===== src/rtl/mem32_pkg.sv =====
// Shared definitions for the Memoria32 preload/sweep blocks: bus widths,
// word stride, the address wrap point and the sequencer state encoding.
package mem32_pkg;

  localparam int MEM_DATA_W     = 32;
  localparam int MEM_ADDR_W     = 32;
  localparam int MEM_WORD_BYTES = 4;
  localparam int MEM_WRAP_ADDR  = 64;
  localparam int MEM_CNT_W      = 8;

  typedef enum logic [1:0] {
    ST_IDLE  = 2'd0,
    ST_WRITE = 2'd1,
    ST_DONE  = 2'd2
  } mem32_state_e;

endpackage


===== src/rtl/mem32_addr_gen.sv =====
// Word-address sweep generator: loads a base, then steps by a fixed stride.
// Only an exact hit on the wrap address returns to zero; anything beyond it
// rolls over naturally at 2^ADDR_W.
module mem32_addr_gen
  import mem32_pkg::*;
#(
  parameter int ADDR_W    = MEM_ADDR_W,
  parameter int ADDR_STEP = MEM_WORD_BYTES,
  parameter int WRAP_ADDR = MEM_WRAP_ADDR
) (
  input  logic              clk_i,
  input  logic              rst_i,
  input  logic              load_i,
  input  logic              step_i,
  input  logic [ADDR_W-1:0] base_i,
  output logic [ADDR_W-1:0] addr_o
);

  localparam logic [ADDR_W-1:0] WRAP_A = ADDR_W'(WRAP_ADDR);
  localparam logic [ADDR_W-1:0] STEP_A = ADDR_W'(ADDR_STEP);

  logic [ADDR_W-1:0] cur_addr_q;
  logic [ADDR_W-1:0] cur_addr_d;

  always_comb begin
    cur_addr_d = cur_addr_q;
    if (load_i) begin
      cur_addr_d = base_i;
    end else if (step_i) begin
      cur_addr_d = (cur_addr_q == WRAP_A) ? '0 : cur_addr_q + STEP_A;
    end
  end

  always_ff @(posedge clk_i or posedge rst_i) begin
    if (rst_i) begin
      cur_addr_q <= '0;
    end else begin
      cur_addr_q <= cur_addr_d;
    end
  end

  assign addr_o = cur_addr_q;

endmodule


===== src/rtl/mem32_write_sequencer.sv =====
// Streams handshaked words into Memoria32 as registered single-cycle writes
// at consecutive word addresses starting from a captured, word-aligned base.
//
// state    | meaning
// ST_IDLE  | waiting for start; outputs hold last burst results
// ST_WRITE | in_ready high, one registered write per accepted word
// ST_DONE  | single-cycle done pulse, then back to idle
module mem32_write_sequencer
  import mem32_pkg::*;
#(
  parameter int DATA_W    = MEM_DATA_W,
  parameter int ADDR_W    = MEM_ADDR_W,
  parameter int ADDR_STEP = MEM_WORD_BYTES,
  parameter int WRAP_ADDR = MEM_WRAP_ADDR,
  parameter int CNT_W     = MEM_CNT_W
) (
  input  logic              CLK,
  input  logic              RESET,
  input  logic              start,
  input  logic [ADDR_W-1:0] base_addr,
  input  logic [CNT_W-1:0]  word_count,
  input  logic              in_valid,
  input  logic [DATA_W-1:0] in_data,
  output logic              in_ready,
  output logic [ADDR_W-1:0] waddress,
  output logic [DATA_W-1:0] Datain,
  output logic              Wr,
  output logic              busy,
  output logic              done,
  output logic [CNT_W-1:0]  wr_count
);

  mem32_state_e      state_q, state_d;
  logic [CNT_W-1:0]  remaining_q, remaining_d;
  logic [CNT_W-1:0]  wr_count_q, wr_count_d;
  logic [ADDR_W-1:0] waddr_q, waddr_d;
  logic [DATA_W-1:0] datain_q, datain_d;
  logic              wr_q, wr_d;

  logic              addr_load;
  logic              addr_step;
  logic [ADDR_W-1:0] base_aligned;
  logic [ADDR_W-1:0] cur_addr;
  logic              handshake;

  assign base_aligned = base_addr & ~(ADDR_W'(3));
  assign handshake    = in_valid && (state_q == ST_WRITE);

  mem32_addr_gen #(
    .ADDR_W    (ADDR_W),
    .ADDR_STEP (ADDR_STEP),
    .WRAP_ADDR (WRAP_ADDR)
  ) u_addr_gen (
    .clk_i  (CLK),
    .rst_i  (RESET),
    .load_i (addr_load),
    .step_i (addr_step),
    .base_i (base_aligned),
    .addr_o (cur_addr)
  );

  always_comb begin
    state_d     = state_q;
    remaining_d = remaining_q;
    wr_count_d  = wr_count_q;
    waddr_d     = waddr_q;
    datain_d    = datain_q;
    wr_d        = 1'b0;
    addr_load   = 1'b0;
    addr_step   = 1'b0;

    case (state_q)
      ST_IDLE: begin
        if (start) begin
          addr_load   = 1'b1;
          remaining_d = word_count;
          wr_count_d  = '0;
          state_d     = (word_count != '0) ? ST_WRITE : ST_DONE;
        end
      end
      ST_WRITE: begin
        if (handshake) begin
          waddr_d     = cur_addr;
          datain_d    = in_data;
          wr_d        = 1'b1;
          wr_count_d  = wr_count_q + CNT_W'(1);
          remaining_d = remaining_q - CNT_W'(1);
          addr_step   = 1'b1;
          if (remaining_q == CNT_W'(1)) begin
            state_d = ST_DONE;
          end
        end
      end
      ST_DONE: begin
        state_d = ST_IDLE;
      end
      default: begin
        state_d = ST_IDLE;
      end
    endcase
  end

  always_ff @(posedge CLK or posedge RESET) begin
    if (RESET) begin
      state_q     <= ST_IDLE;
      remaining_q <= '0;
      wr_count_q  <= '0;
      waddr_q     <= '0;
      datain_q    <= '0;
      wr_q        <= 1'b0;
    end else begin
      state_q     <= state_d;
      remaining_q <= remaining_d;
      wr_count_q  <= wr_count_d;
      waddr_q     <= waddr_d;
      datain_q    <= datain_d;
      wr_q        <= wr_d;
    end
  end

  // done shares the DONE state with the last word's Wr cycle
  assign in_ready = (state_q == ST_WRITE);
  assign busy     = (state_q != ST_IDLE);
  assign done     = (state_q == ST_DONE);
  assign waddress = waddr_q;
  assign Datain   = datain_q;
  assign Wr       = wr_q;
  assign wr_count = wr_count_q;

endmodule


===== config.mk =====
export PLATFORM = asap7
export DESIGN_NAME = mem32_write_sequencer
export DESIGN_NICKNAME = d
export VERILOG_FILES = /design/src/rtl/mem32_pkg.sv /design/src/rtl/mem32_addr_gen.sv /design/src/rtl/mem32_write_sequencer.sv
export SDC_FILE = /design/constraint.sdc
export NUM_CORES = 1
export LEC_CHECK = 0
export CORE_MARGIN = 1
export CORE_UTILIZATION = 30
export CORNER = BC
export DETAILED_ROUTE_END_ITERATION = 16
export DONT_BUFFER_PORTS = 1
export RECOVER_POWER = 25
export SLEW_MARGIN = 20
export SYNTH_ARGS = -nofsm -noshare
export SYNTH_HDL_FRONTEND = slang
export SYNTH_SLANG_ARGS = --single-unit

===== constraint.sdc =====
# times in ps, capacitances in fF
create_clock -name CLK -period 205 [get_ports CLK]
set_clock_uncertainty 20 [all_clocks]
set_input_delay 10.25 -clock CLK [delete_from_list [all_inputs] [get_ports CLK]]
set_output_delay 10.25 -clock CLK [all_outputs]
set_load 1 [all_outputs]

# Word level (Yosys, flattened, before mapping)
# Index checks and enable logic that the tools add are counted.
totals:
  register_bits: 115
  input_bits: 76
  word_cells: 44
classes:
  add_sub_neg: 3
  n_eq_ne: 7
  mux: 18
  n_reduce_logical: 9
ops:
  columns: ["cell", "count"]
  rows:
  - ["$mux 32", 3]
  - ["$add 32x3->32 const B", 1]
  - ["$eq 32x7->1 const B", 1]
  - ["$mux 8", 4]
  - ["$pmux 8 s2", 2]
  - ["$add 8x1->8 const B", 1]
  - ["$eq 8x1->1 const B", 1]
  - ["$mux 2", 4]
  - ["$reduce_bool 8->1", 1]
  - ["$sub 8x1->8 const B", 1]
  - ["$reduce_and 3->1", 2]
  - ["$reduce_bool 2->1", 3]
  - ["$mux 1", 4]
  - ["$ne 2x1->1 const B", 2]
  - ["$pmux 2 s2", 1]
  - ["$eq 2x1->1 const B", 1]
  - ["$eq 2x2->1 const B", 1]
  - ["$logic_not 2->1", 1]
  - ["$ne 2x2->1 const B", 1]
  - ["$reduce_and 2->1", 1]
  - ["$logic_and 1x1->1", 1]

# Logic depth before layout (Yosys ltp)
# Gate-level depths: netlist of run 1.
depth:
  word_depth: 6
  depth_mapped: 8
  depth_no_buf: 6

# Modules after synthesis
# A second synthesis of run 1 with hierarchy kept.
unflattened:
  cells_unflattened: 616
  area_unflattened_um2: 87.261
modules_own_cells:
  columns: ["mod", "n_inst", "cells_per_inst", "area_per_inst_um2"]
  rows:
  - ["mem32_write_sequencer", 1, 388, 57.008]
  - ["mem32_addr_gen", 1, 228, 30.254]

# Worst setup path before layout of run 1
# No wires, ideal clock.
synth_path:
  path_kind: "reg-to-reg"
  startpoint: "register u_addr_gen.cur_addr_q[2] (netlist: u_addr_gen.addr_o[2])"
  endpoint: "register u_addr_gen.cur_addr_q[22] (netlist: u_addr_gen.addr_o[22])"
  setup_time_ps: 5.7
  t_arrival_ps: 206.8
  path_slack_ps: -27.5
  path_stages_with_launch: 6
  synth_period_minus_slack_ps: 232.5
  path_cell_list: "DFFASRHQNx1 OR3x2 OR3x2 OR4x2 OA211x2 OR3x1"
synth_between:
  elab_chain_len: 4
  word_cells_on_any_way: 5
  cone_classes: "1 x add/sub; 1 x eq/ne; 3 x mux"
synth_rtl:
  columns: ["item", "line", "text"]
  rows:
  - ["start, declared", "mem32_addr_gen.sv:22", "logic [ADDR_W-1:0] cur_addr_q;"]
  - ["start signal, assigned", "mem32_addr_gen.sv:38", "cur_addr_q <= cur_addr_d;"]
  - ["$add 32x3->32 / $eq 32x7->1 (equally long branches)", "mem32_addr_gen.sv:30", "cur_addr_d = (cur_addr_q == WRAP_A) ? '0 : cur_addr_q + STEP_A;"]
  - ["$mux 32 (*)", "mem32_addr_gen.sv:30", null]
  - ["$mux 32 (*)", "mem32_addr_gen.sv:29", "end else if (step_i) begin"]
  - ["$mux 32 (*)", "mem32_addr_gen.sv:27", "if (load_i) begin"]
# Every way passes the cells marked *; elsewhere a longest branch is shown, timed or not. The select of a mux whose other input is x is not followed.
# A chain may end at the register's enable or synchronous reset.

# Worst setup path after layout of run 1
layout_path:
  startpoint: "register u_addr_gen.cur_addr_q[9] (netlist: u_addr_gen.addr_o[9])"
  endpoint: "register u_addr_gen.cur_addr_q[22] (netlist: u_addr_gen.addr_o[22])"
# The elaborated chain is that of the path after synthesis.

==> reports/metrics.cfg, run 1 <==
[outcome]
status = finished with violations
violations = setup timing

[pwr]
leakage_nw = 76.2
power_density_mw_per_mm2 = 35700
clkPwrFrac_pct = 10.3
p_int_mw = 3.11
power.share.switching_pct = 36.3
vdd_drop_max_mv = 6.77
pwr-share-seq_pct = 32.7
pwr-share-comb_pct = 57.0
p_switching_mw = 1.78

[cells_and_area]
nFillCells = 1315
drive_gt1_share_pct = 55.4
n_antenna_cell = 0
area_growth_pct = 61.5
finish.net_count = 1276
instances_no_fill = 1327
finish.utilization_pct = 49.7

[grt]
grt_remaining_overflow = 0
m3_usage_pct = 14.8
grtUsageTotal_pct = 7.72
grt_pass1_vias = 6542
m2_usage_pct = 18.5
grt_util_m4_pct = 2.86
grt_pass1_wl_um = 3510
globalRoute.busiestLayer = M2
grt_max_degree = 34

[placement]
place_hpwl_um = 1540
placedCellCount = 889
numPortBuffers = 0
gp_congestion = 0.547

[yosys]
synth_warnings = 1
netlist_area_um2 = 84.8
synth_xor_area_share_pct = 0.567
async_flop_share_pct = 100
netlist_top_cells_area = DFFASRHQNx1 (50%), OA21x2 (6.3%), INVx1 (6.0%), OR2x2 (3.7%), OR3x1 (3.4%)
synth_compound_area_share_pct = 20.3
synth_seq_cells = 111
synth_ff_type = DFFASRHQNx1
yosys.area_share.simple_pct = 20.1
syn_area_per_cell_um2 = 0.140
synth_adder_area_share_pct = 0
seq_area_frac_synth_pct = 49.6
syn_inst = 604
synth_comb_area_leader = compound AO/OA/AOI/OAI gates
ys_top_cells_by_count = INVx1 (117), DFFASRHQNx1 (111), OA21x2 (52)
yosysTopAreaCell = DFFASRHQNx1
synth_cell_types = 34
yosysMostFrequentCell = INVx1
synth_top_area_share_pct = 49.6

[clock_network]
cts_root_buf = BUFx4
clk_latency_ps = 53
clk_path_buf_depth = 2
cts_tree = done
htreeDepth = 3
numCtsBuffers = 9
clkTransAtPathRegs_ps = 26
clock-sinks = 111

[critical_path]
worstSetupPathType = flop to flop
start_kind = flop
cp.arrival_ps = 240
endpoint_kind = flop
path_cells = OR4x1, OR3x2, OR4x2, BUFx3, NOR3x1, OR3x1
cp_slowest_cell = DFFASRHQNx1
worstPathRequired_ps = 224
rr_worst_depth = 6
cpPeakStageDelay_ps = 47
critPathMaxFanout = 6

[sta]
min_period_ps = 221
setup_ws_ps = -16.0
slew_violations = 0
relSlewSlack_pct = 59.7
rsz0062_at_grt = yes
max_clock_freq_mhz = 4520
fin_crit_sh_pct = 108
worstMarginPinSlew_ps = 129
fin_hold_ws_ps = 2.72
finalSetupViolCount = 64
totalNegativeSetupSlack_ps = -365
hold_viol_final = 0

[route]
drc_errors = 0
finalWirelength_um = 2630
wl_per_cell_um = 1.98
vias_per_cell = 6.33
ant_nets = 0
drt_first_pass_iters = 4
first_iter_violations = 167
vias = 8397

[floorplan]
die_h_um = 18.8
std_cell_rows = 61
die_w_um = 18.8
initial_core_util_pct = 30.8
io_pins = 152
die-area_um2 = 354
design.core.area_um2 = 276

[job]
drv_cap = 0

[hold_path]
min_path_cells = 6
min_path_type = primary input to flop

-- stage by stage --
stage	power, mW	setup slack (ps)	cell area (um^2)
after floorplan	3.24	-25.6	90.2
after global placement	3.74	-10.9	99.4
after detailed placement	3.75	-11.1	99.4
after CTS	4.58	-14.6	119
after global routing	5.05	-19.2	137
final	4.89	-16.0	137
-- worst max-delay path: cells and delay by family, from the launching register on --
kind,cells,cell delay [ps]
simple gates,5,122
flops,1,47
buf+inv,1,18
-- timing repair --
| action | CTS | global route |
|---|---|---|
| setup buffers | 21 | 18 |
| pin swaps | 19 | 22 |
| endpoints found under the setup margin | 73 | 80 |
| hold buffers | 188 | 183 |
| gates cloned | 4 | 10 |
| hold endpoints to repair | 204 | 72 |
| gates resized for setup | 40 | 40 |
-- cell families after synthesis --
kind of cell / count (synthesis)
compound gates: 153
simple gates: 181
xor+xnor: 3
flops: 111
buf+inv: 154
other cells: 2
-- path summary, 6_finish.rpt --
path	from	slack, ps	to
min	base_addr[9]	3	u_addr_gen.addr_o[9]
max reg2reg	u_addr_gen.addr_o[9]	-16	u_addr_gen.addr_o[22]
min in group asynchronous	RESET	11	waddress[7]
max in group asynchronous	RESET	104	remaining_q[5]
min reg2reg	waddress[15]	20	waddress[15]
max	u_addr_gen.addr_o[9]	-16	u_addr_gen.addr_o[22]
-- cells in the final DEF (no fill, tap or decap), drive strengths merged, types with 9 or more instances in the layout --
master	synthesis	routed
OA211	9	9
NAND2	25	25
AND2	19	19
INV	117	121
AO32	9	9
AO22	13	13
DFFASRHQN	111	111
BUF	37	523
AO21	26	26
NOR2	9	9
OR2	36	36
AND4	12	12
OA21	52	52
OR4	10	10
AND3	18	18
AOI21	14	14
OAI21	12	12
TIEHI	1	111
OR3	35	35
-- power by group through the flow --
stage / clock [mW] / sequential, mW / combinational (mW)
after floorplan: 0 / 1.67 / 1.57
after detailed placement: 0 / 1.63 / 2.13
after global routing: 0.534 / 1.62 / 2.90
after global placement: 0 / 1.62 / 2.12
final: 0.502 / 1.60 / 2.79
after CTS: 0.512 / 1.60 / 2.47
-- layer usage --
metal  share of wire [%]  routed length [um]
M6                     0                   0
M3                    49                1280
M4                    11                 293
M5                   3.0                  80
M7                     0                   0
M2                    37                 974
-- area by class of cell --
class	count	area, um^2	area share (%)
Sequential cell	111	42.1	30.7
Multi-Input combinational cell	337	35.5	26.0
Clock buffer	12	1.56	1.14
Clock inverter	4	0.394	0.287
Tie cell	113	4.94	3.61
Inverter	117	5.23	3.82
Timing Repair Buffer	511	43.6	31.9
Tap cell	122	3.56	2.60
-- sequential cells by signal (all words and copies together) (netlist names) --
register,flops
waddress,30
Wr,1
wr_count,8
state_q,2
u_addr_gen.addr_o,30
Datain,32
remaining_q,8
Note: power is estimated with default switching activity, not from simulation.
==> run 2: changes to the inputs <==
==> constraint.sdc (replaced) <==
# times in ps, capacitances in fF
create_clock -name CLK -period 200 [get_ports CLK]
set_clock_uncertainty 20 [all_clocks]
set_input_delay 10 -clock CLK [delete_from_list [all_inputs] [get_ports CLK]]
set_output_delay 10 -clock CLK [all_outputs]
set_load 5 [all_outputs]
==> run 2 against run 1 <==
The flow finishes with violations (hold timing, setup timing). Clock power about the same. Combinational power up 22%. Register-to-register slack worse by 4 ps. Design area increased by 1.3%. Critical endpoint is now u_addr_gen.addr_o[21]. Largest cell class unchanged. Highest routed layer unchanged.
==> reports/metrics.cfg, run 2 (synthesized netlist as in run 1, its figures left out) <==
[pwr]
vdd_drop_max_mv = 8.16  ; +20%
leakage_nw = 78.0  ; +2.4%
totalPowerFinal_mw = 5.54  ; +13%
power_density_mw_per_mm2 = 40000  ; +12%

[sta]
rsz0062_at_grt = yes
relSlewSlack_pct = 51.0  ; -8.7 points
finalSetupViolCount = 89  ; +39%
slew_violations = 0  ; unchanged
setup_ws_ps = -19.5  ; -3.52 ps
fin_crit_sh_pct = 110  ; +2.0 points
hold_viol_final = 6  ; +6
fin_hold_ws_ps = -2.32  ; -5.04 ps
min_period_ps = 220  ; -1.48 ps
worstMarginPinSlew_ps = 157  ; +27.8 ps
max_clock_freq_mhz = 4560  ; +0.68%
totalNegativeSetupSlack_ps = -889  ; -524 ps

[grt]
grt_max_degree = 47  ; +38%
grt_remaining_overflow = 0  ; unchanged
grt_pass1_wl_um = 3490  ; -0.57%
grt_pass1_vias = 6669  ; +1.9%
grtUsageTotal_pct = 7.66  ; -0.051 points

[placement]
numPortBuffers = 0  ; unchanged
gp_congestion = 0.536  ; -2.0%
place_area_um2 = 100  ; +0.60%
dp_slack_ps = -17.2  ; -6.17 ps
place_hpwl_um = 1530  ; -0.99%

[clock_network]
clkTransAtPathRegs_ps = 27  ; about the same
cts_tree = done
cts_root_buf = BUFx4
clk_path_buf_depth = 2  ; unchanged
clk_latency_ps = 54  ; about the same
numCtsBuffers = 9  ; unchanged
htreeDepth = 3  ; unchanged
clock-sinks = 111  ; unchanged

[floorplan]
die-area_um2 = 354  ; unchanged
die_w_um = 18.8  ; unchanged
io_pins = 152  ; unchanged
die_h_um = 18.8  ; unchanged
std_cell_rows = 61  ; unchanged
initial_core_util_pct = 30.8  ; unchanged
design.core.area_um2 = 276  ; unchanged

[cells_and_area]
drive_gt1_share_pct = 56.3  ; +0.93 points
n_antenna_cell = 0  ; unchanged
final_common_cell = BUFx2
design_area_um2 = 139  ; +1.3%
finish.net_count = 1288  ; +0.94%
largest_reg_flops = 32  ; unchanged
final_cell_mix = BUFx2 (373), INVx1 (112), DFFASRHQNx1 (111), TIEHIx1 (111), BUFx3 (85)
area_growth_pct = 63.6
nFillCells = 1278  ; -2.8%

[critical_path]
crit_path_end = u_addr_gen.addr_o[21]
setup.worst_path.start = u_addr_gen.addr_o[9]
rr_worst_depth = 6  ; unchanged
ff2ff_setup_slack_ps = -20  ; -4 ps
reg2reg_from = u_addr_gen.addr_o[9]
critPathMaxFanout = 6  ; unchanged
cp.arrival_ps = 239  ; about the same
start_kind = flop
worstSetupPathType = flop to flop
endpoint_kind = flop
worst_r2r_endpoint = u_addr_gen.addr_o[21]
worstPathRequired_ps = 219  ; -5 ps

[outcome]
status = finished with violations
violations = hold timing, setup timing

[route]
wl_per_cell_um = 1.95  ; -1.7%
drc_errors = 0  ; unchanged
first_iter_violations = 177  ; +6.0%
wl_m2_um = 960  ; -1.4%
vias_per_cell = 6.18  ; -2.3%
route.m4.wl_um = 308  ; +5.1%
drt_first_pass_iters = 4  ; unchanged
vias = 8278  ; -1.4%
ant_nets = 0  ; unchanged
finalWirelength_um = 2610  ; -0.84%
dr_wl_m3_um = 1270  ; -1.2%
top_layer = M5

[hold_path]
min_path_type = primary input to async pin

[job]
drv_cap = 0  ; unchanged

run 2: cell type report:
class	count	area, um^2	share of cell area [%]
Timing Repair Buffer	520	44.9	32.4
Sequential cell	111	42.1	30.3
Multi-Input combinational cell	337	35.7	25.8
Inverter	117	5.28	3.80
Tie cell	113	4.94	3.56
Tap cell	122	3.56	2.56
Clock buffer	12	1.50	1.08
Clock inverter	4	0.408	0.294
Timing Repair inverter	3	0.335	0.242
run 2: how the worst min path moves through the flow:
stage / from / endpoint / slack (ps) / cells after the start
finish: RESET / u_addr_gen.addr_o[30] / -2 / 7
global route: RESET / Wr / -2 / 7
CTS: in_data[10] / Datain[10] / -41 / 3
detailed placement: RESET / Wr / -13 / 1
global placement: RESET / Wr / -13 / 1
floorplan: word_count[1] / remaining_q[1] / -7 / 2
run 2: per-layer routing:
metal / global-route usage [%] / up-vias
M1: - / 3123
M2: 18.1 / 4452
M3: 14.7 / 624
M4: 2.71 / 79
M5: 2.22 / 0
M6: 0 / 0
M7: 0 / -
run 2: stage by stage:
stage               hold slack (ps)  util (%)  instances
floorplan                     -7.01         -        715
global placement              -13.4      36.3        899
detailed placement            -13.5      36.3        899
CTS                           -40.8      43.7       1133
global route                  -1.83      50.3       1339
finish                        -2.32      50.3       1339
run 2: report_power, final:
group          switching, mW  leakage [nW]  internal, mW
Combinational           1.76          63.4          1.64
Clock                  0.300          1.54         0.204
Sequential             0.210          13.1          1.43
run 2: what timing repair did:
action                                  CTS  global route
pin swaps                                37            34
gates cloned                              5            11
resized for setup                        60            70
setup buffers                            23            17
hold endpoints to repair                196            72
hold buffers                            190           180
endpoints found under the setup margin   68            94
run 2: critical path: stages, from the launching register on:
cell and delay [ps]:
DFFASRHQNx1 46, OR4x1 32, OR3x2 31, OR4x2 40, BUFx3 18, NOR2x1 7, OR3x1 11
==> run 3: changes to the inputs <==
Settings changed: MAX_ROUTING_LAYER set to M5, SETUP_SLACK_MARGIN set to 5.0.
==> run 3 against run 2 <==
The flow finishes with violations (setup timing). Combinational power increased by 2%. Global-route usage increased by 2.6 points. Sequential share of layout area decreased by 0.28 points. Total power increased by 0.42%. Critical path type unchanged.
==> reports/metrics.cfg, run 3 (synthesized netlist as in run 1, its figures left out) <==
[placement]
place_area_um2 = 100  ; about the same
numPortBuffers = 0  ; unchanged
place_hpwl_um = 1520  ; -0.12%
gp_congestion = 0.570  ; +6.3%

[grt]
grt_max_degree = 50  ; +6.4%
grt_pass1_vias = 6848  ; +2.7%
grt_pass1_wl_um = 3590  ; +2.8%
grt_remaining_overflow = 0  ; unchanged
grtUsageTotal_pct = 10.3  ; +2.6 points

[sta]
totalNegativeSetupSlack_ps = -773  ; +116 ps
fin_crit_sh_pct = 110  ; +0.43 points
worstMarginPinSlew_ps = 184  ; +27.7 ps
setup_ws_ps = -20.4  ; -0.853 ps
max_clock_freq_mhz = 4540  ; -0.39%
finalSetupViolCount = 91  ; +2.2%
hold_viol_final = 0  ; -6
relSlewSlack_pct = 42.4  ; -8.7 points
slew_violations = 0  ; unchanged
min_period_ps = 220  ; +0.853 ps
rsz0062_at_grt = yes

[hold_path]
min_path_type = primary input to flop
hold_path_startpoint = base_addr[24]

[outcome]
violations = setup timing
status = finished with violations

[clock_network]
numCtsBuffers = 9  ; unchanged
cts_root_buf = BUFx4
clk_path_buf_depth = 2  ; unchanged
clk_latency_ps = 53  ; about the same
clkTransAtPathRegs_ps = 25  ; -2 ps
htreeDepth = 3  ; unchanged
clock-sinks = 111  ; unchanged
cts_tree = done

[floorplan]
die-area_um2 = 354  ; unchanged
die_h_um = 18.8  ; unchanged
std_cell_rows = 61  ; unchanged
initial_core_util_pct = 30.8  ; unchanged
design.core.area_um2 = 276  ; unchanged
io_pins = 152  ; unchanged
die_w_um = 18.8  ; unchanged

[route]
wl_m2_um = 975  ; +1.6%
route.m4.wl_um = 260  ; -16%
vias = 8249  ; -0.35%
wl_per_cell_um = 1.95  ; +0.31%
vias_per_cell = 6.15  ; -0.50%
first_iter_violations = 110  ; -38%
finalWirelength_um = 2620  ; +0.46%
ant_nets = 0  ; unchanged
dr_wl_m3_um = 1310  ; +3.6%
drt_first_pass_iters = 4  ; unchanged
drc_errors = 0  ; unchanged

[critical_path]
worstSetupPathType = flop to flop
start_kind = flop
cp.arrival_ps = 251  ; +13 ps
reg2reg_from = u_addr_gen.addr_o[8]
critPathMaxFanout = 6  ; unchanged
endpoint_kind = flop
worstPathRequired_ps = 231  ; +12 ps
setup.worst_path.start = u_addr_gen.addr_o[8]

[pwr]
totalPowerFinal_mw = 5.57  ; +0.42%
power_density_mw_per_mm2 = 39800  ; -0.52%
vdd_drop_max_mv = 8.68  ; +6.4%
leakage_nw = 79.2  ; +1.5%

[cells_and_area]
design_area_um2 = 140  ; +0.95%
area_growth_pct = 65.2
final_common_cell = BUFx2
largest_reg_flops = 32  ; unchanged
drive_gt1_share_pct = 56.5  ; +0.24 points
final_cell_mix = BUFx2 (371), INVx1 (113), DFFASRHQNx1 (111), TIEHIx1 (111), BUFx3 (93)
finish.utilization_pct = 50.8  ; +0.48 points
n_antenna_cell = 0  ; unchanged
finish.net_count = 1290  ; +0.16%

[job]
drv_cap = 0  ; unchanged

run 3: changes by cell type in the layout (fill, tap and decap cells not counted), sizes merged:
| cell | change |
|---|---|
| BUF | -1 |
| CKINVDC | +2 |
| INV | +1 |
run 3: timing repair:
action	CTS	global route
pin swaps	37	20
setup buffers	29	14
endpoints found under the setup margin	87	104
resized for setup	95	40
cloned	16	3
hold buffers	192	177
hold endpoints to repair	212	72
run 3: worst paths after layout:
kind	to	slack [ps]	depth (start not counted)
max	u_addr_gen.addr_o[18]	-20	6
min	u_addr_gen.addr_o[24]	3	6
max reg2reg	u_addr_gen.addr_o[18]	-20	6
min reg2reg	waddress[15]	20	1
max in group asynchronous	remaining_q[4]	81	7
min in group asynchronous	Datain[31]	16	7
run 3: where the power goes:
part           switching, mW  leakage (nW)  internal, mW
Combinational           1.79          64.8          1.67
Clock                  0.313          1.35         0.158
Sequential             0.210          13.1          1.43
Total                   2.31          79.2          3.26
run 3: worst max-delay path, cell delays in order (launching register included):
cell and delay, ps:
DFFASRHQNx1 46, OR4x1 32, OR3x2 31, BUFx4f 19, OR3x1 25, OA211x2 24, OR3x1 20
run 3: layout make-up:
type                            instances  area (um^2)
Sequential cell                       111         42.1
Timing Repair inverter                  4        0.481
Multi-Input combinational cell        337         36.1
Fill cell                            1215          136
Inverter                              117         5.28
Timing Repair Buffer                  521         45.5
Tap cell                              122         3.56
Tie cell                              113         4.94
Clock buffer                           10         1.09
Clock inverter                          6         1.06
run 3: through the flow:
step / cells / hold slack (ps) / setup WS (ps)
after floorplan: 715 / -7.01 / -30.6
after global placement: 897 / -6.10 / -17.2
after detailed placement: 897 / -5.92 / -16.9
after CTS: 1150 / -41.0 / -18.8
after global routing: 1341 / 0.278 / -24.5
final: 1341 / 3.12 / -20.4
run 3: per-layer routing:
metal	vias to the layer above	part of all wire, %	GRT usage [%]
M1	3127	-	-
M2	4485	37	18.4
M3	562	50	15.5
M4	75	9.9	2.73
M5	0	2.8	1.99
M6	0	0	-
M7	-	0	-
